This run uses the ASAP7 PDK with modified .lib files. The gates' delay, capacitance and power values were changed, so the results differ from those of the original ASAP7. The other PDK files (.lef, .gds, wire RC) are unchanged.

[config.mk]
export PLATFORM = asap7
export DESIGN_NAME = reg_bank
export DESIGN_NICKNAME = d
export VERILOG_FILES = /design/src/rtl/reg_bank.sv
export SDC_FILE = /design/constraint.sdc
export NUM_CORES = 2
export LEC_CHECK = 0
export ABC_CLOCK_PERIOD_IN_PS = 1015
export BUFFER_PORTS_ARGS = -buffer_cell BUFx4_ASAP7_75t_R
export CAP_MARGIN = 20
export CORE_ASPECT_RATIO = 0.6
export CORE_MARGIN = 2.5
export CORE_UTILIZATION = 25
export CORNER = WC
export CTS_CLUSTER_DIAMETER = 8
export DETAILED_ROUTE_END_ITERATION = 8
export GPL_ROUTABILITY_DRIVEN = 0
export PLACE_DENSITY_LB_ADDON = 0.1
export SYNTH_ARGS = -nofsm -noshare
export SYNTH_HDL_FRONTEND = slang
export SYNTH_SLANG_ARGS = --single-unit
export WC_NLDM_LIB_FILES = /design/modified/asap7sc7p5t_AO_RVT_SS_nldm_211120.lib /design/modified/asap7sc7p5t_INVBUF_RVT_SS_nldm_220122.lib /design/modified/asap7sc7p5t_OA_RVT_SS_nldm_211120.lib /design/modified/asap7sc7p5t_SIMPLE_RVT_SS_nldm_211120.lib /design/modified/asap7sc7p5t_SEQ_RVT_SS_nldm_220123.lib
[constraint.sdc]
# times in ps, capacitances in fF
create_clock -name clk -period 1015 [get_ports clk]
set_input_delay 0 -clock clk [delete_from_list [all_inputs] [get_ports clk]]
set_output_delay 0 -clock clk [all_outputs]
set_load 1 [all_outputs]
[src/rtl/reg_bank.sv]
// Register file with a per-register pending (scoreboard) bit for in-order issue.
// Optional macro REG_BANK_BYPASS_EN forwards same-cycle write-back data to the read ports.
module reg_bank #(
  parameter int unsigned DATA_W = 32,
  parameter int unsigned ADDR_W = 5
) (
  input  logic              clk,
  input  logic              rst,
  input  logic              wrEN,
  input  logic [ADDR_W-1:0] wrAddr,
  input  logic [DATA_W-1:0] dataIn,
  input  logic              issueEN,
  input  logic [ADDR_W-1:0] issueAddr,
  input  logic [ADDR_W-1:0] rdAddrA,
  input  logic [ADDR_W-1:0] rdAddrB,
  output logic [DATA_W-1:0] dataA,
  output logic [DATA_W-1:0] dataB,
  output logic              busyA,
  output logic              busyB,
  output logic              stall
);

  localparam int unsigned NREG = 1 << ADDR_W;

  logic [DATA_W-1:0] regs [NREG];
  logic [NREG-1:0]   pending;
  logic [NREG-1:0]   pending_next;

  logic wr_live;
  logic byp_a;
  logic byp_b;
  logic byp_i;
  logic keep;
  logic waw;
  logic issue_ok;

  // Forwarding hits: a live write-back to the addressed register this cycle
  always_comb begin
    wr_live = wrEN & (wrAddr != '0);
`ifdef REG_BANK_BYPASS_EN
    byp_a = wr_live & (rdAddrA == wrAddr);
    byp_b = wr_live & (rdAddrB == wrAddr);
    byp_i = wr_live & (issueAddr == wrAddr);
`else
    byp_a = 1'b0;
    byp_b = 1'b0;
    byp_i = 1'b0;
`endif
    // A new producer issuing to the written register keeps it pending
    keep = issueEN & (issueAddr == wrAddr);
  end

  // Read ports, busy flags and stall; all forced quiet during reset
  always_comb begin
    dataA = '0;
    dataB = '0;
    busyA = 1'b0;
    busyB = 1'b0;
    waw   = 1'b0;
    stall = 1'b0;
    if (!rst) begin
      if (rdAddrA != '0) dataA = byp_a ? dataIn : regs[rdAddrA];
      if (rdAddrB != '0) dataB = byp_b ? dataIn : regs[rdAddrB];
      busyA = pending[rdAddrA] & ~(byp_a & ~keep);
      busyB = pending[rdAddrB] & ~(byp_b & ~keep);
      waw   = issueEN & pending[issueAddr] & ~(byp_i & ~keep);
      stall = busyA | busyB | waw;
    end
  end

  // Write-back clears, an accepted issue sets (set wins on the same address)
  always_comb begin
    issue_ok     = issueEN & ~stall & (issueAddr != '0);
    pending_next = pending;
    if (wrEN) pending_next[wrAddr] = 1'b0;
    if (issue_ok) pending_next[issueAddr] = 1'b1;
    pending_next[0] = 1'b0;
  end

  always_ff @(posedge clk) begin
    if (rst) begin
      for (int unsigned i = 0; i < NREG; i++) regs[i] <= '0;
      pending <= '0;
    end else begin
      if (wr_live) regs[wrAddr] <= dataIn;
      pending <= pending_next;
    end
  end

endmodule
[asap7_excerpts/config.mk]
# From asap7/config.mk (excerpt)
# The design's config.mk overrides what is set with ?=.
export DONT_USE_CELLS          = *x1p*_ASAP7* *xp*_ASAP7*
export DONT_USE_CELLS          += SDF* ICG*
export MIN_ROUTING_LAYER       ?= M2
export MIN_CLK_ROUTING_LAYER   ?= M4
export MAX_ROUTING_LAYER       ?= M7
[asap7_excerpts/tech.lef]
# From asap7/lef/asap7_tech_1x_201209.lef (excerpt)
LAYER M2
  TYPE ROUTING ;
  DIRECTION HORIZONTAL ;
  WIDTH 0.018 ;
  PITCH 0.045 0.036 ;
END M2
LAYER M3
  TYPE ROUTING ;
  DIRECTION VERTICAL ;
  PITCH 0.036 ;
  WIDTH 0.018 ;
END M3
LAYER M4
  TYPE ROUTING ;
  DIRECTION HORIZONTAL ;
  PITCH 0.048 ;
  WIDTH 0.024 ;
END M4
LAYER M5
  TYPE ROUTING ;
  DIRECTION VERTICAL ;
  PITCH 0.048 ;
  WIDTH 0.024 ;
END M5
LAYER M6
  TYPE ROUTING ;
  DIRECTION HORIZONTAL ;
  PITCH 0.064 ;
  WIDTH 0.032 ;
END M6
LAYER M7
  TYPE ROUTING ;
  DIRECTION VERTICAL ;
  PITCH 0.064 ;
  WIDTH 0.032 ;
  TYPE ROUTING ;
  DIRECTION VERTICAL ;
END M7
# From asap7/lef/asap7sc7p5t_28_R_1x_220121a.lef (excerpt)
SITE asap7sc7p5t
  CLASS CORE ;
  SIZE 0.054 BY 0.270 ;
END asap7sc7p5t
[asap7_excerpts/setRC.tcl]
# From asap7/setRC.tcl (excerpt)
# Resistance in kohm and capacitance in fF, per um of wire. Final timing uses extracted values instead.
set_layer_rc -layer M2 -resistance 4.62311E-02 -capacitance 1.84542E-01
set_layer_rc -layer M3 -resistance 3.63251E-02 -capacitance 1.53955E-01
set_layer_rc -layer M4 -resistance 2.03083E-02 -capacitance 1.89434E-01
set_layer_rc -layer M5 -resistance 1.93005E-02 -capacitance 1.71593E-01
set_layer_rc -layer M6 -resistance 1.18619E-02 -capacitance 1.76146E-01
set_layer_rc -layer M7 -resistance 1.25311E-02 -capacitance 1.47030E-01
set_wire_rc -signal -resistance 3.23151E-02 -capacitance 1.73323E-01
set_wire_rc -clock -resistance 5.13971E-02 -capacitance 1.44549E-01
[asap7_excerpts/modified/cells.lib]
/* modified .lib (not the original values) */
/* An excerpt, not the whole library; the values are the modified ones that the flow read. It holds,
   for a selection of cell families, the type with the most total area after synthesis. It also
   covers part of the worst setup path after layout. Delay tables are given for some arcs of that
   path, cut to the rows and columns near its slews and loads. Where several tables fit an arc's
   edges, the slowest sets its delay; tables that set no delay on this path are left out. The other
   tables are samples, cut to their first index points. All files have the units and conditions of
   the first. Other cells, attributes and tables are omitted. */
/* /design/modified/asap7sc7p5t_AO_RVT_SS_nldm_211120.lib (modified) */
library (asap7sc7p5t_AO_RVT_SS_nldm_211120) {
  delay_model : table_lookup;
  capacitive_load_unit (1,ff);
  leakage_power_unit : "1pW";
  time_unit : "1ps";
  voltage_unit : "1V";
  nom_voltage : 0.63;
  lu_table_template (delay_template_7x7_x1) {
    variable_1 : input_net_transition;
    variable_2 : total_output_net_capacitance;
  }
  cell (AO32x1_ASAP7_75t_R) {
    area : 0.11664;
    leakage_power () {
      value : 897.49;
    }
    pin (Y) {
      direction : output;
      function : "(A1 * A2 * A3) + (B1 * B2)";
    }
    pin (A1) {
      direction : input;
      capacitance : 0.480987;
      rise_capacitance : 0.478029;
      fall_capacitance : 0.480987;
    }
    pin (A2) {
      direction : input;
      capacitance : 0.39434;
      rise_capacitance : 0.39434;
      fall_capacitance : 0.391577;
    }
    pin (A3) {
      direction : input;
      capacitance : 0.444089;
      rise_capacitance : 0.444089;
      fall_capacitance : 0.440154;
    }
    pin (B1) {
      direction : input;
      capacitance : 0.427854;
      rise_capacitance : 0.427854;
      fall_capacitance : 0.427612;
    }
    pin (B2) {
      direction : input;
      capacitance : 0.384287;
      rise_capacitance : 0.384287;
      fall_capacitance : 0.379971;
    }
  }
  cell (AOI21x1_ASAP7_75t_R) {
    area : 0.11664;
    pin (Y) {
      direction : output;
      function : "(!A1 * !B) + (!A2 * !B)";
      timing () {
        related_pin : "B";
        timing_sense : negative_unate;
        timing_type : combinational;
        when : "(A1 * !A2)";
        cell_rise (delay_template_7x7_x1) {
          index_1 ("20, 40, 80");
          index_2 ("1.44, 2.88, 5.76");
          values ( \
            "31.9309, 44.2284, 68.5027", \
            "40.0714, 52.5177, 76.9626", \
            "51.0787, 67.5775, 93.993" \
          );
        }
      }
    }
    pin (A1) {
      direction : input;
      capacitance : 1.06033;
      rise_capacitance : 1.05143;
      fall_capacitance : 1.06033;
    }
    pin (A2) {
      direction : input;
      capacitance : 0.911913;
      rise_capacitance : 0.911913;
      fall_capacitance : 0.909596;
    }
    pin (B) {
      direction : input;
      capacitance : 1.09834;
      rise_capacitance : 1.09834;
      fall_capacitance : 1.09617;
    }
  }
}
/* /design/modified/asap7sc7p5t_INVBUF_RVT_SS_nldm_220122.lib (modified) */
library (asap7sc7p5t_INVBUF_RVT_SS_nldm_211120) {
  lu_table_template (delay_template_7x7_x1) {
    variable_1 : input_net_transition;
    variable_2 : total_output_net_capacitance;
  }
  cell (BUFx2_ASAP7_75t_R) {
    area : 0.0729;
    leakage_power () {
      value : 1037.25;
    }
    pin (Y) {
      direction : output;
      function : "A";
    }
    pin (A) {
      direction : input;
      capacitance : 0.52676;
      rise_capacitance : 0.52676;
      fall_capacitance : 0.52663;
    }
  }
  cell (BUFx4_ASAP7_75t_R) {
    area : 0.10206;
    pin (Y) {
      direction : output;
      function : "A";
      timing () {
        related_pin : "A";
        timing_sense : positive_unate;
        timing_type : combinational;
        cell_fall (delay_template_7x7_x1) {
          index_1 ("40, 80, 160");
          index_2 ("2.88, 5.76");
          values ( \
            "51.2689, 56.6598", \
            "64.8896, 70.3767", \
            "84.5765, 90.6855" \
          );
        }
      }
    }
    pin (A) {
      direction : input;
      capacitance : 0.53184;
      rise_capacitance : 0.53184;
      fall_capacitance : 0.53106;
    }
  }
  cell (INVx1_ASAP7_75t_R) {
    area : 0.04374;
    leakage_power () {
      value : 289.935;
    }
    pin (Y) {
      direction : output;
      function : "!A";
      timing () {
        related_pin : "A";
        timing_sense : negative_unate;
        timing_type : combinational;
        cell_rise (delay_template_7x7_x1) {
          index_1 ("5, 10");
          index_2 ("0.72, 1.44");
          values ( \
            "11.3271, 16.6706", \
            "13.3443, 18.7246" \
          );
        }
      }
    }
    pin (A) {
      direction : input;
      capacitance : 0.567191;
      rise_capacitance : 0.567191;
      fall_capacitance : 0.56655;
    }
  }
}
/* /design/modified/asap7sc7p5t_OA_RVT_SS_nldm_211120.lib (modified) */
library (asap7sc7p5t_OA_RVT_SS_nldm_211120) {
  lu_table_template (delay_template_7x7_x1) {
    variable_1 : input_net_transition;
    variable_2 : total_output_net_capacitance;
  }
  power_lut_template (power_template_7x7_x1) {
    variable_1 : input_transition_time;
    variable_2 : total_output_net_capacitance;
  }
  cell (OA211x2_ASAP7_75t_R) {
    area : 0.11664;
    leakage_power () {
      value : 920.335;
    }
    pin (Y) {
      direction : output;
      function : "(A1 * B * C) + (A2 * B * C)";
      timing () {
        related_pin : "B";
        timing_sense : positive_unate;
        timing_type : combinational;
        when : "(A1 * A2 * C)";
        cell_fall (delay_template_7x7_x1) {
          index_1 ("20, 40, 80");
          index_2 ("1.44, 2.88");
          values ( \
            "89.2358, 98.881", \
            "100.124, 109.762", \
            "123.686, 133.07" \
          );
        }
      }
      internal_power () {
        related_pin : "C";
        when : "(!A1 * A2 * B)";
        rise_power (power_template_7x7_x1) {
          index_1 ("5, 10, 20");
          index_2 ("1.44, 2.88");
          values ( \
            "0.0922906, 0.0947091", \
            "0.0918566, 0.0942822", \
            "0.0910925, 0.0937107" \
          );
        }
      }
    }
    pin (A1) {
      direction : input;
      capacitance : 0.479669;
      rise_capacitance : 0.477057;
      fall_capacitance : 0.479669;
    }
    pin (A2) {
      direction : input;
      capacitance : 0.510287;
      rise_capacitance : 0.510287;
      fall_capacitance : 0.50981;
    }
    pin (B) {
      direction : input;
      capacitance : 0.386839;
      rise_capacitance : 0.386839;
      fall_capacitance : 0.381531;
    }
    pin (C) {
      direction : input;
      capacitance : 0.397665;
      rise_capacitance : 0.397665;
      fall_capacitance : 0.390365;
    }
  }
}
/* /design/modified/asap7sc7p5t_SIMPLE_RVT_SS_nldm_211120.lib (modified) */
library (asap7sc7p5t_SIMPLE_RVT_SS_nldm_211120) {
  lu_table_template (delay_template_7x7_x1) {
    variable_1 : input_net_transition;
    variable_2 : total_output_net_capacitance;
  }
  power_lut_template (power_template_7x7_x1) {
    variable_1 : input_transition_time;
    variable_2 : total_output_net_capacitance;
  }
  cell (AND3x1_ASAP7_75t_R) {
    area : 0.08748;
    leakage_power () {
      value : 964.992;
    }
    pin (Y) {
      direction : output;
      function : "(A * B * C)";
      timing () {
        related_pin : "A";
        timing_sense : positive_unate;
        timing_type : combinational;
        cell_rise (delay_template_7x7_x1) {
          index_1 ("5, 10, 20");
          index_2 ("0.72, 1.44, 2.88");
          values ( \
            "43.3664, 51.2554, 64.9416", \
            "45.0034, 52.8458, 66.5712", \
            "48.7556, 56.6212, 70.3369" \
          );
        }
      }
    }
    pin (A) {
      direction : input;
      capacitance : 0.625482;
      rise_capacitance : 0.623632;
      fall_capacitance : 0.625482;
    }
    pin (B) {
      direction : input;
      capacitance : 0.582692;
      rise_capacitance : 0.582692;
      fall_capacitance : 0.572262;
    }
    pin (C) {
      direction : input;
      capacitance : 0.581791;
      rise_capacitance : 0.581791;
      fall_capacitance : 0.569346;
    }
  }
  cell (NAND2x1_ASAP7_75t_R) {
    area : 0.08748;
    leakage_power () {
      value : 744.527;
    }
    pin (Y) {
      direction : output;
      function : "(!A) + (!B)";
      timing () {
        related_pin : "A";
        timing_sense : negative_unate;
        timing_type : combinational;
        cell_fall (delay_template_7x7_x1) {
          index_1 ("40, 80, 160, 320");
          index_2 ("0.72, 1.44");
          values ( \
            "27.4894, 33.6442", \
            "34.9886, 43.1188", \
            "43.3042, 54.9563", \
            "50.5181, 67.5021" \
          );
        }
      }
      internal_power () {
        related_pin : "B";
        rise_power (power_template_7x7_x1) {
          index_1 ("5, 10, 20");
          index_2 ("0.72, 1.44, 2.88");
          values ( \
            "0.086707, 0.0894191, 0.091392", \
            "0.083146, 0.0865418, 0.0888938", \
            "0.0803807, 0.0822125, 0.0856414" \
          );
        }
      }
    }
    pin (A) {
      direction : input;
      capacitance : 1.03589;
      rise_capacitance : 1.03589;
      fall_capacitance : 0.99951;
    }
    pin (B) {
      direction : input;
      capacitance : 1.03538;
      rise_capacitance : 1.03527;
      fall_capacitance : 1.03538;
    }
  }
  cell (NOR2x1_ASAP7_75t_R) {
    area : 0.08748;
    leakage_power () {
      value : 770.942;
    }
    pin (Y) {
      direction : output;
      function : "(!A * !B)";
      timing () {
        related_pin : "A";
        timing_sense : negative_unate;
        timing_type : combinational;
        cell_rise (delay_template_7x7_x1) {
          index_1 ("5, 10, 20");
          index_2 ("0.72, 1.44");
          values ( \
            "16.4547, 21.9419", \
            "18.3806, 23.9085", \
            "21.7146, 27.2837" \
          );
        }
      }
    }
    pin (A) {
      direction : input;
      capacitance : 0.808576;
      rise_capacitance : 0.785259;
      fall_capacitance : 0.808576;
    }
    pin (B) {
      direction : input;
      capacitance : 0.821862;
      rise_capacitance : 0.821862;
      fall_capacitance : 0.820381;
    }
  }
  cell (OR3x1_ASAP7_75t_R) {
    area : 0.08748;
    leakage_power () {
      value : 576.835;
    }
    pin (Y) {
      direction : output;
      function : "(A) + (B) + (C)";
    }
    pin (A) {
      direction : input;
      capacitance : 0.494261;
      rise_capacitance : 0.494261;
      fall_capacitance : 0.493595;
    }
    pin (B) {
      direction : input;
      capacitance : 0.459813;
      rise_capacitance : 0.453878;
      fall_capacitance : 0.459813;
    }
    pin (C) {
      direction : input;
      capacitance : 0.460282;
      rise_capacitance : 0.452241;
      fall_capacitance : 0.460282;
    }
  }
  cell (OR4x1_ASAP7_75t_R) {
    area : 0.10206;
    pin (Y) {
      direction : output;
      function : "(A) + (B) + (C) + (D)";
      timing () {
        related_pin : "C";
        timing_sense : positive_unate;
        timing_type : combinational;
        cell_fall (delay_template_7x7_x1) {
          index_1 ("20, 40");
          index_2 ("0.72, 1.44");
          values ( \
            "81.0068, 89.7105", \
            "85.7778, 94.4745" \
          );
        }
      }
    }
    pin (A) {
      direction : input;
      capacitance : 0.498589;
      rise_capacitance : 0.498589;
      fall_capacitance : 0.496053;
    }
    pin (B) {
      direction : input;
      capacitance : 0.458892;
      rise_capacitance : 0.453133;
      fall_capacitance : 0.458892;
    }
    pin (C) {
      direction : input;
      capacitance : 0.455268;
      rise_capacitance : 0.448152;
      fall_capacitance : 0.455268;
    }
    pin (D) {
      direction : input;
      capacitance : 0.472451;
      rise_capacitance : 0.463762;
      fall_capacitance : 0.472451;
    }
  }
}
/* /design/modified/asap7sc7p5t_SEQ_RVT_SS_nldm_220123.lib (modified) */
library (asap7sc7p5t_SEQ_RVT_SS_nldm_220123) {
  lu_table_template (delay_template_7x7) {
    variable_1 : input_net_transition;
    variable_2 : total_output_net_capacitance;
  }
  power_lut_template (passive_power_template_7x1) {
    variable_1 : input_transition_time;
  }
  cell (DFFHQNx1_ASAP7_75t_R) {
    area : 0.2916;
    leakage_power () {
      value : 2172.29;
    }
    pin (QN) {
      direction : output;
      function : "IQN";
      timing () {
        related_pin : "CLK";
        timing_sense : non_unate;
        timing_type : rising_edge;
        cell_rise (delay_template_7x7) {
          index_1 ("5, 10, 20, 40");
          index_2 ("2.88, 5.76, 11.52");
          values ( \
            "93.4991, 115.666, 155.565", \
            "95.3972, 117.56, 157.462", \
            "99.2514, 121.423, 161.317", \
            "106.389, 128.557, 168.456" \
          );
        }
      }
    }
    pin (CLK) {
      direction : input;
      capacitance : 0.37071;
      rise_capacitance : 0.370651;
      fall_capacitance : 0.37071;
      internal_power () {
        when : "(!D * !QN)";
        fall_power (passive_power_template_7x1) {
          index_1 ("5, 10, 20");
          values ( \
            "0.365555, 0.363851, 0.360533" \
          );
        }
      }
    }
    pin (D) {
      direction : input;
      capacitance : 0.435523;
      rise_capacitance : 0.435523;
      fall_capacitance : 0.430485;
    }
    ff (IQN,IQNN) {
      clocked_on : "CLK";
      next_state : "!D";
    }
  }
}
The following results are with the modified .lib, not the original.
After elaboration in Yosys (flattened, before gate mapping). Memory sizes are Yosys's and may differ from the RTL's. Index checks and enable logic that the tools add are counted.

Bitwise logic cells: 10. Mux-type cells: 27. Reductions and logical operators: 7. Order comparisons: 6.

Operators by type and width (count): 32-bit two-way mux (7); 32-bit AND (1); 32-bit inverter (1); 32-bit bitwise OR (1); 32-bit OR reduction (1); 5-bit by 6-bit < comparator with 1-bit output (second input constant) (4); 5-bit nonzero test (4); 1-bit binary-select mux with 5-bit select (3); 1-bit two-way mux (14); 1-bit demux with 5-bit select (2); 5-bit by 1-bit >= comparator with 1-bit output (second input constant) (2); 5-bit two-way mux (1); 1-bit AND (4); 1-bit logical AND (2); 1-bit bitwise OR (2); 1-bit inverter (1).

Input bits: 56. Output and inout port bits: 67. Memories kept: 1. Register bits after elaboration: 32. RAM bits: 1024. Word-level logic and storage cells: 53.

Memory list: regs (words 32, bits a word 32, read ports 2, clocked after memory_dff 0, wr ports 32, line 25) `logic [DATA_W-1:0] regs [NREG];`.

Longest topological paths before layout.
Word-level depth: 9. Gate-level depth with buffers: 11. Depth with buffers taken out: 7.

Least setup slack after synthesis. OpenSTA, ideal clock, no wires.

Path type: register -> register. Start point: reg pending[18]. End point: reg pending[3]. Stages on the path, launching flop included: 10. Data required time: 984.2 ps. Path slack: 352.2 ps. Data arrival time: 632.0 ps. Path buffers: 2. Cells stage by stage: DFFHQNx1 -> NAND2x1 -> OA211x2 -> OA21x2 -> OR4x1 -> OA211x2 -> BUFx6f -> AOI21x1 -> BUFx6f -> AO22x2.

Longest elaborated chain between the ends: 9. Elaborated cells on any way between the ends: 14. Classes of those cells: mux: 8; bitwise: 6.

RTL lines: from (decl) (line 26) `logic [NREG-1:0] pending;`; from (signal assigned) (line 86) `pending <= pending_next;`; 1-bit binary-select mux with 5-bit select (on tied branches) (line 64, 65, 66); 1-bit two-way mux (on tied branches) (line 64, 65, 66); 1-bit bitwise OR / 1-bit AND (equally long branches) (line 67, 66); 1-bit bitwise OR * (line 67) `stall = busyA | busyB | waw;`; 1-bit two-way mux * (line 61) `if (!rst) begin`; 1-bit inverter * (line 73) `issue_ok = issueEN & ~stall & (issueAddr != '0);`; 1-bit AND * (2 in a row) (line 73); 32-bit two-way mux * (line 76) `if (issue_ok) pending_next[issueAddr] = 1'b1;`.

Mark *: on every way between the ends. The rest lies on a longest branch, timed or not. The select of a mux whose other input is x is not followed. A chain may end at the register's enable or synchronous reset.

Worst setup path after layout.
Start point: reg pending[22]. End point: out stall.

Longest elaborated chain between the ends: 5. Elaborated cells on any way between the ends: 10. Classes of those cells: mux: 7; bitwise: 3.

RTL lines: 1-bit binary-select mux with 5-bit select (on tied branches) (line 64, 65, 66); 1-bit two-way mux (on tied branches) (line 64, 65, 66); 1-bit bitwise OR / 1-bit AND (equally long branches) (line 67, 66); 1-bit bitwise OR * (line 67); 1-bit two-way mux * (line 61); to (decl) (line 20) `output logic stall`.

Marked as above.

Use of the excerpt's cells after synthesis.
Instances and area: DFFHQNx1 (count 1023, area of all instances 298.307 µm²); OA211x2 (count 1043, area of all instances 121.656 µm²); NAND2x1 (count 997, area of all instances 87.218 µm²); BUFx2 (count 909, area of all instances 66.266 µm²); AO32x1 (count 482, area of all instances 56.220 µm²); OR3x1 (count 430, area of all instances 37.616 µm²); INVx1 (count 779, area of all instances 34.073 µm²); AND3x1 (count 178, area of all instances 15.571 µm²); OR4x1 (count 29, area of all instances 2.960 µm²); AOI21x1 (count 17, area of all instances 1.983 µm²); NOR2x1 (count 21, area of all instances 1.837 µm²); other types (18) (count 1821, area of all instances 197.472 µm²); all cells (count 7729, area of all instances 921.179 µm²).

Worst setup path after layout, arc by arc. With extracted wires. A load is pins plus wire; the timer also models wire resistance, so a delay can differ from the table's value at that load.

Path type: register -> output. Launch clock arrival: 151.1 ps.

Arc by arc: DFFHQNx1 (pins CLK->QN, transitions rise->rise, input wire delay 0.0 ps, input transition 19.8 ps, output load 4.90 fF, arc delay 114.3 ps, output arrival 265.4 ps); NAND2x1 (pins A->Y, transitions rise->fall, input wire delay 0.9 ps, input transition 93.5 ps, output load 0.93 fF, arc delay 38.9 ps, output arrival 305.2 ps); OA211x2 (pins B->Y, transitions fall->fall, input wire delay 0.1 ps, input transition 53.4 ps, output load 0.80 fF, arc delay 103.7 ps, output arrival 409.0 ps); OA21x2 (pins A1->Y, transitions fall->fall, input wire delay 0.1 ps, input transition 39.6 ps, output load 0.58 fF, arc delay 64.1 ps, output arrival 473.3 ps); OR4x1 (pins C->Y, transitions fall->fall, input wire delay 0.0 ps, input transition 22.4 ps, output load 0.79 fF, arc delay 82.4 ps, output arrival 555.7 ps); OA211x2 (pins C->Y, transitions fall->fall, input wire delay 0.1 ps, input transition 31.3 ps, output load 1.93 fF, arc delay 103.2 ps, output arrival 659.0 ps); AOI21x1 (pins B->Y, transitions fall->rise, input wire delay 0.2 ps, input transition 41.9 ps, output load 2.53 fF, arc delay 50.1 ps, output arrival 709.3 ps); BUFx3 (pins A->Y, transitions rise->rise, input wire delay 0.2 ps, input transition 69.9 ps, output load 24.17 fF, arc delay 80.7 ps, output arrival 790.2 ps); OAI21x1 (pins B->Y, transitions rise->fall, input wire delay 11.8 ps, input transition 135.2 ps, output load 0.64 fF, arc delay 51.8 ps, output arrival 853.8 ps); BUFx4 (pins A->Y, transitions fall->fall, input wire delay 0.1 ps, input transition 57.2 ps, output load 1.51 fF, arc delay 54.5 ps, output arrival 908.4 ps).

Data arrival time: 908.7 ps. Data required time: 1015.0 ps. Path slack: 106.3 ps.

The following results are with the modified .lib, not the original.
==> flow_summary_export.csv <==
group,metric,value,unit
global_route,overflow,0,
timing,rsz0062_at_grt,"no",
synthesis,synth_area_leaders,"DFFHQNx1 32%, OA211x2 13%, OA21x2 11%",
clocking,cts_buffer_depth,3,
die,fp.dieH,52.02,um
clocking,cts.reportedPaths.clkPinSlew,20,ps
outcome,outcome,"finished with violations",
synthesis,synth_common_cells,"1043 x OA211x2, 1023 x DFFHQNx1, 997 x NAND2x1, 984 x OA21x2, 909 x BUFx2",
power,leakagePower,6918,nW
finish,layout-drive-gt1-share,0.3698,
die,io_pins,123,
synthesis,ys_async_sr_fraction,0,
placed_design,dp_slack,194.0,ps
die,rows,173,
die,initial_core_util,0.2519,
timing,fin_tns_setup,0,ps
synthesis,synth.top_cell.area_share,0.3238,
routing,drc,0,
clocking,clkSinkCount,1023,
timing,finalClockSkew,16.82,ps
timing,hold_viol_final,0,
clocking,ctsHtreeMaxLevel,3,
routing,ant_nets,0,
timing,fin_crit_sh,0.8952,
global_route,grt_pass1_vias,64230,
synthesis,synthDistinctLibCells,29,
synthesis,syn_area,921.2,um2
worst_setup_path,end_kind,"primary output",
synthesis,synth_area_per_cell,0.1192,um2
routing,route.detailed.vias_per_inst,10.11,
synthesis,ys_seq_elements,1023,
finish,stdcell_count,8017,
synthesis,yosys_warnings,1,
finish,fin_util,0.2666,
timing,fin_crit,908.7,ps
synthesis,synth_most_common_cell,"OA211x2",
synthesis,yosys.area.top_type,"DFFHQNx1",
die,die_x,83.37,um
timing,drv_slew,37,
timing,max-slew-margin-rel,-0.04350,
worst_setup_path,cp_data_required_time,1015,ps
clocking,cts_tree,"done",
power,peakVddDrop,1.605,mV
min_path,hold_path_class,"input pin to flip-flop",
clocking,hold_buffers,83,
die,core,0.003657,mm2
power,p_total,2.018,mW
clocking,cts_setup_buffers,0,
timing,setup_viol,0,
worst_setup_path,worst-setup-path-type,"flip-flop to primary output",
finish,nNetsFinal,7387,
synthesis,synth-seq-area-share,0.3238,
worst_setup_path,critPathMaxFanout,29,
synthesis,synth_nets,7785,
timing,worst_slew_pin_slew,333.9,ps
finish,diodes,0,
worst_setup_path,cp.arrival,909,ps
worst_setup_path,crit_path_start_kind,"flip-flop",
routing,drt_wl_total,41.30,mm
timing,fmax,1101,MHz
synthesis,syn_inst,7729,
routing,first_pass_iters,4,
clocking,tritoncts.num_buffers,91,
timing,finalWorstSetupSlack,106.3,ps
global_route,grt_max_degree,99,
outcome,violations,"max-slew violations",
global_route,grtUsageTotal,0.1079,
finish,areaGrowthSynthToFinish,5.869,%
clocking,clk_root_buffer_cell,"BUFx16f",
routing,drt_iter0_drc,2065,
run,maxCapViolCount,0,
routing,wl_per_cell,5.151,um
placed_design,port_buffers,122,
power,p_per_area,2069,mW/mm2
routing,vias,81050,
die,die_area,0.004337,mm2
synthesis,ys.flop_type,"DFFHQNx1",
clocking,clock_latency,152,ps
placed_design,dpl.cell_count,7759,
global_route,grt_pass1_wl,53.70,mm
placed_design,place_hpwl,23.54,mm
## layout make-up
| class | instances | area (um2) |
|---|---|---|
| inverters | 779 | 34.48 |
| multi-input cells | 4984 | 519.0 |
| repair buffers | 452 | 47.05 |
| flip-flops and latches | 1023 | 298.3 |
| clock buffers | 103 | 42.38 |
| clock inverters | 68 | 16.32 |
| well taps | 608 | 17.73 |
| fillers | 16290 | 2682 |
## path summary, 6_finish.rpt
kind | start | to | slack [ps] | cells past startpoint
max reg2reg | pending[22]$_SDFF_PP0_ | pending[16]$_SDFF_PP0_ | 254 | 8
min reg2reg | regs[4][21]$_SDFFCE_PN0P_ | regs[4][21]$_SDFFCE_PN0P_ | 120 | 2
max | pending[22]$_SDFF_PP0_ | stall | 106 | 9
min | dataIn[2] | regs[18][2]$_SDFFCE_PN0P_ | 27 | 5
## cells in the final DEF, fill, tap and decap left out, types with 10 or more instances in the layout
cell type,count
AOI21x1,17
AO21x1,86
AO21x2,22
BUFx5,52
AND2x2,29
DFFHQNx1,1023
CKINVDCx6p67,10
BUFx6f,28
OR2x2,15
BUFx24,94
BUFx10,25
CKINVDCx5p33,13
OA21x2,984
BUFx2,160
INVx1,768
AO32x1,482
CKINVDCx8,10
AO221x1,16
NOR2x1,21
INVx3,13
OR4x1,29
BUFx3,64
AO22x1,128
AND3x1,178
BUFx4,114
OA211x2,1043
OAI21x1,461
OR3x1,430
NAND2x1,997
AOI211x1,21
## through the flow
stage / hold slack, ps / area, um2
floorplan: 34.15 / 921.2
global placement: 106.0 / 908.8
detailed placement: 106.4 / 908.8
CTS: 0.5621 / 973.6
global route: 11.69 / 975.2
finish: 26.79 / 975.2
## layer usage
metal | wire length (um) | vias to the layer above | global-route usage
M1 | - | 26910 | -
M7 | 4 | - | 0.00008859
M2 | 18040 | 48020 | 0.2710
M3 | 18400 | 5590 | 0.2043
M6 | 1 | 2 | 0
M4 | 3934 | 523 | 0.03366
M5 | 912 | 4 | 0.01554
## power by group
part	internal [mW]	leakage, nW	total [mW]	switching (mW)
Sequential	0.778	1780	0.791	0.0104
Clock	0.434	589	0.897	0.462
Combinational	0.0917	4550	0.330	0.234
Total	1.30	6920	2.02	0.706
## critical path: stages, from the launching register on
cell and delay (ps):
DFFHQNx1 114, NAND2x1 39, OA211x2 104, OA21x2 64
OR4x1 82, OA211x2 103, AOI21x1 50, BUFx3 81
OAI21x1 52, BUFx4 54
## sequential cells by signal, summed over array words and instances, names as in the netlist
signal / count
pending: 31
regs: 992
## kinds of logic (layout without fill, tap and decap cells)
logic type	Yosys count	count (layout)	share of synthesized area
compound gates	3268	3268	0.3993
flops	1023	1023	0.3238
buf+inv	1722	1402	0.1128
simple gates	1716	1716	0.1640
Note: power is estimated with default switching activity, not from simulation.
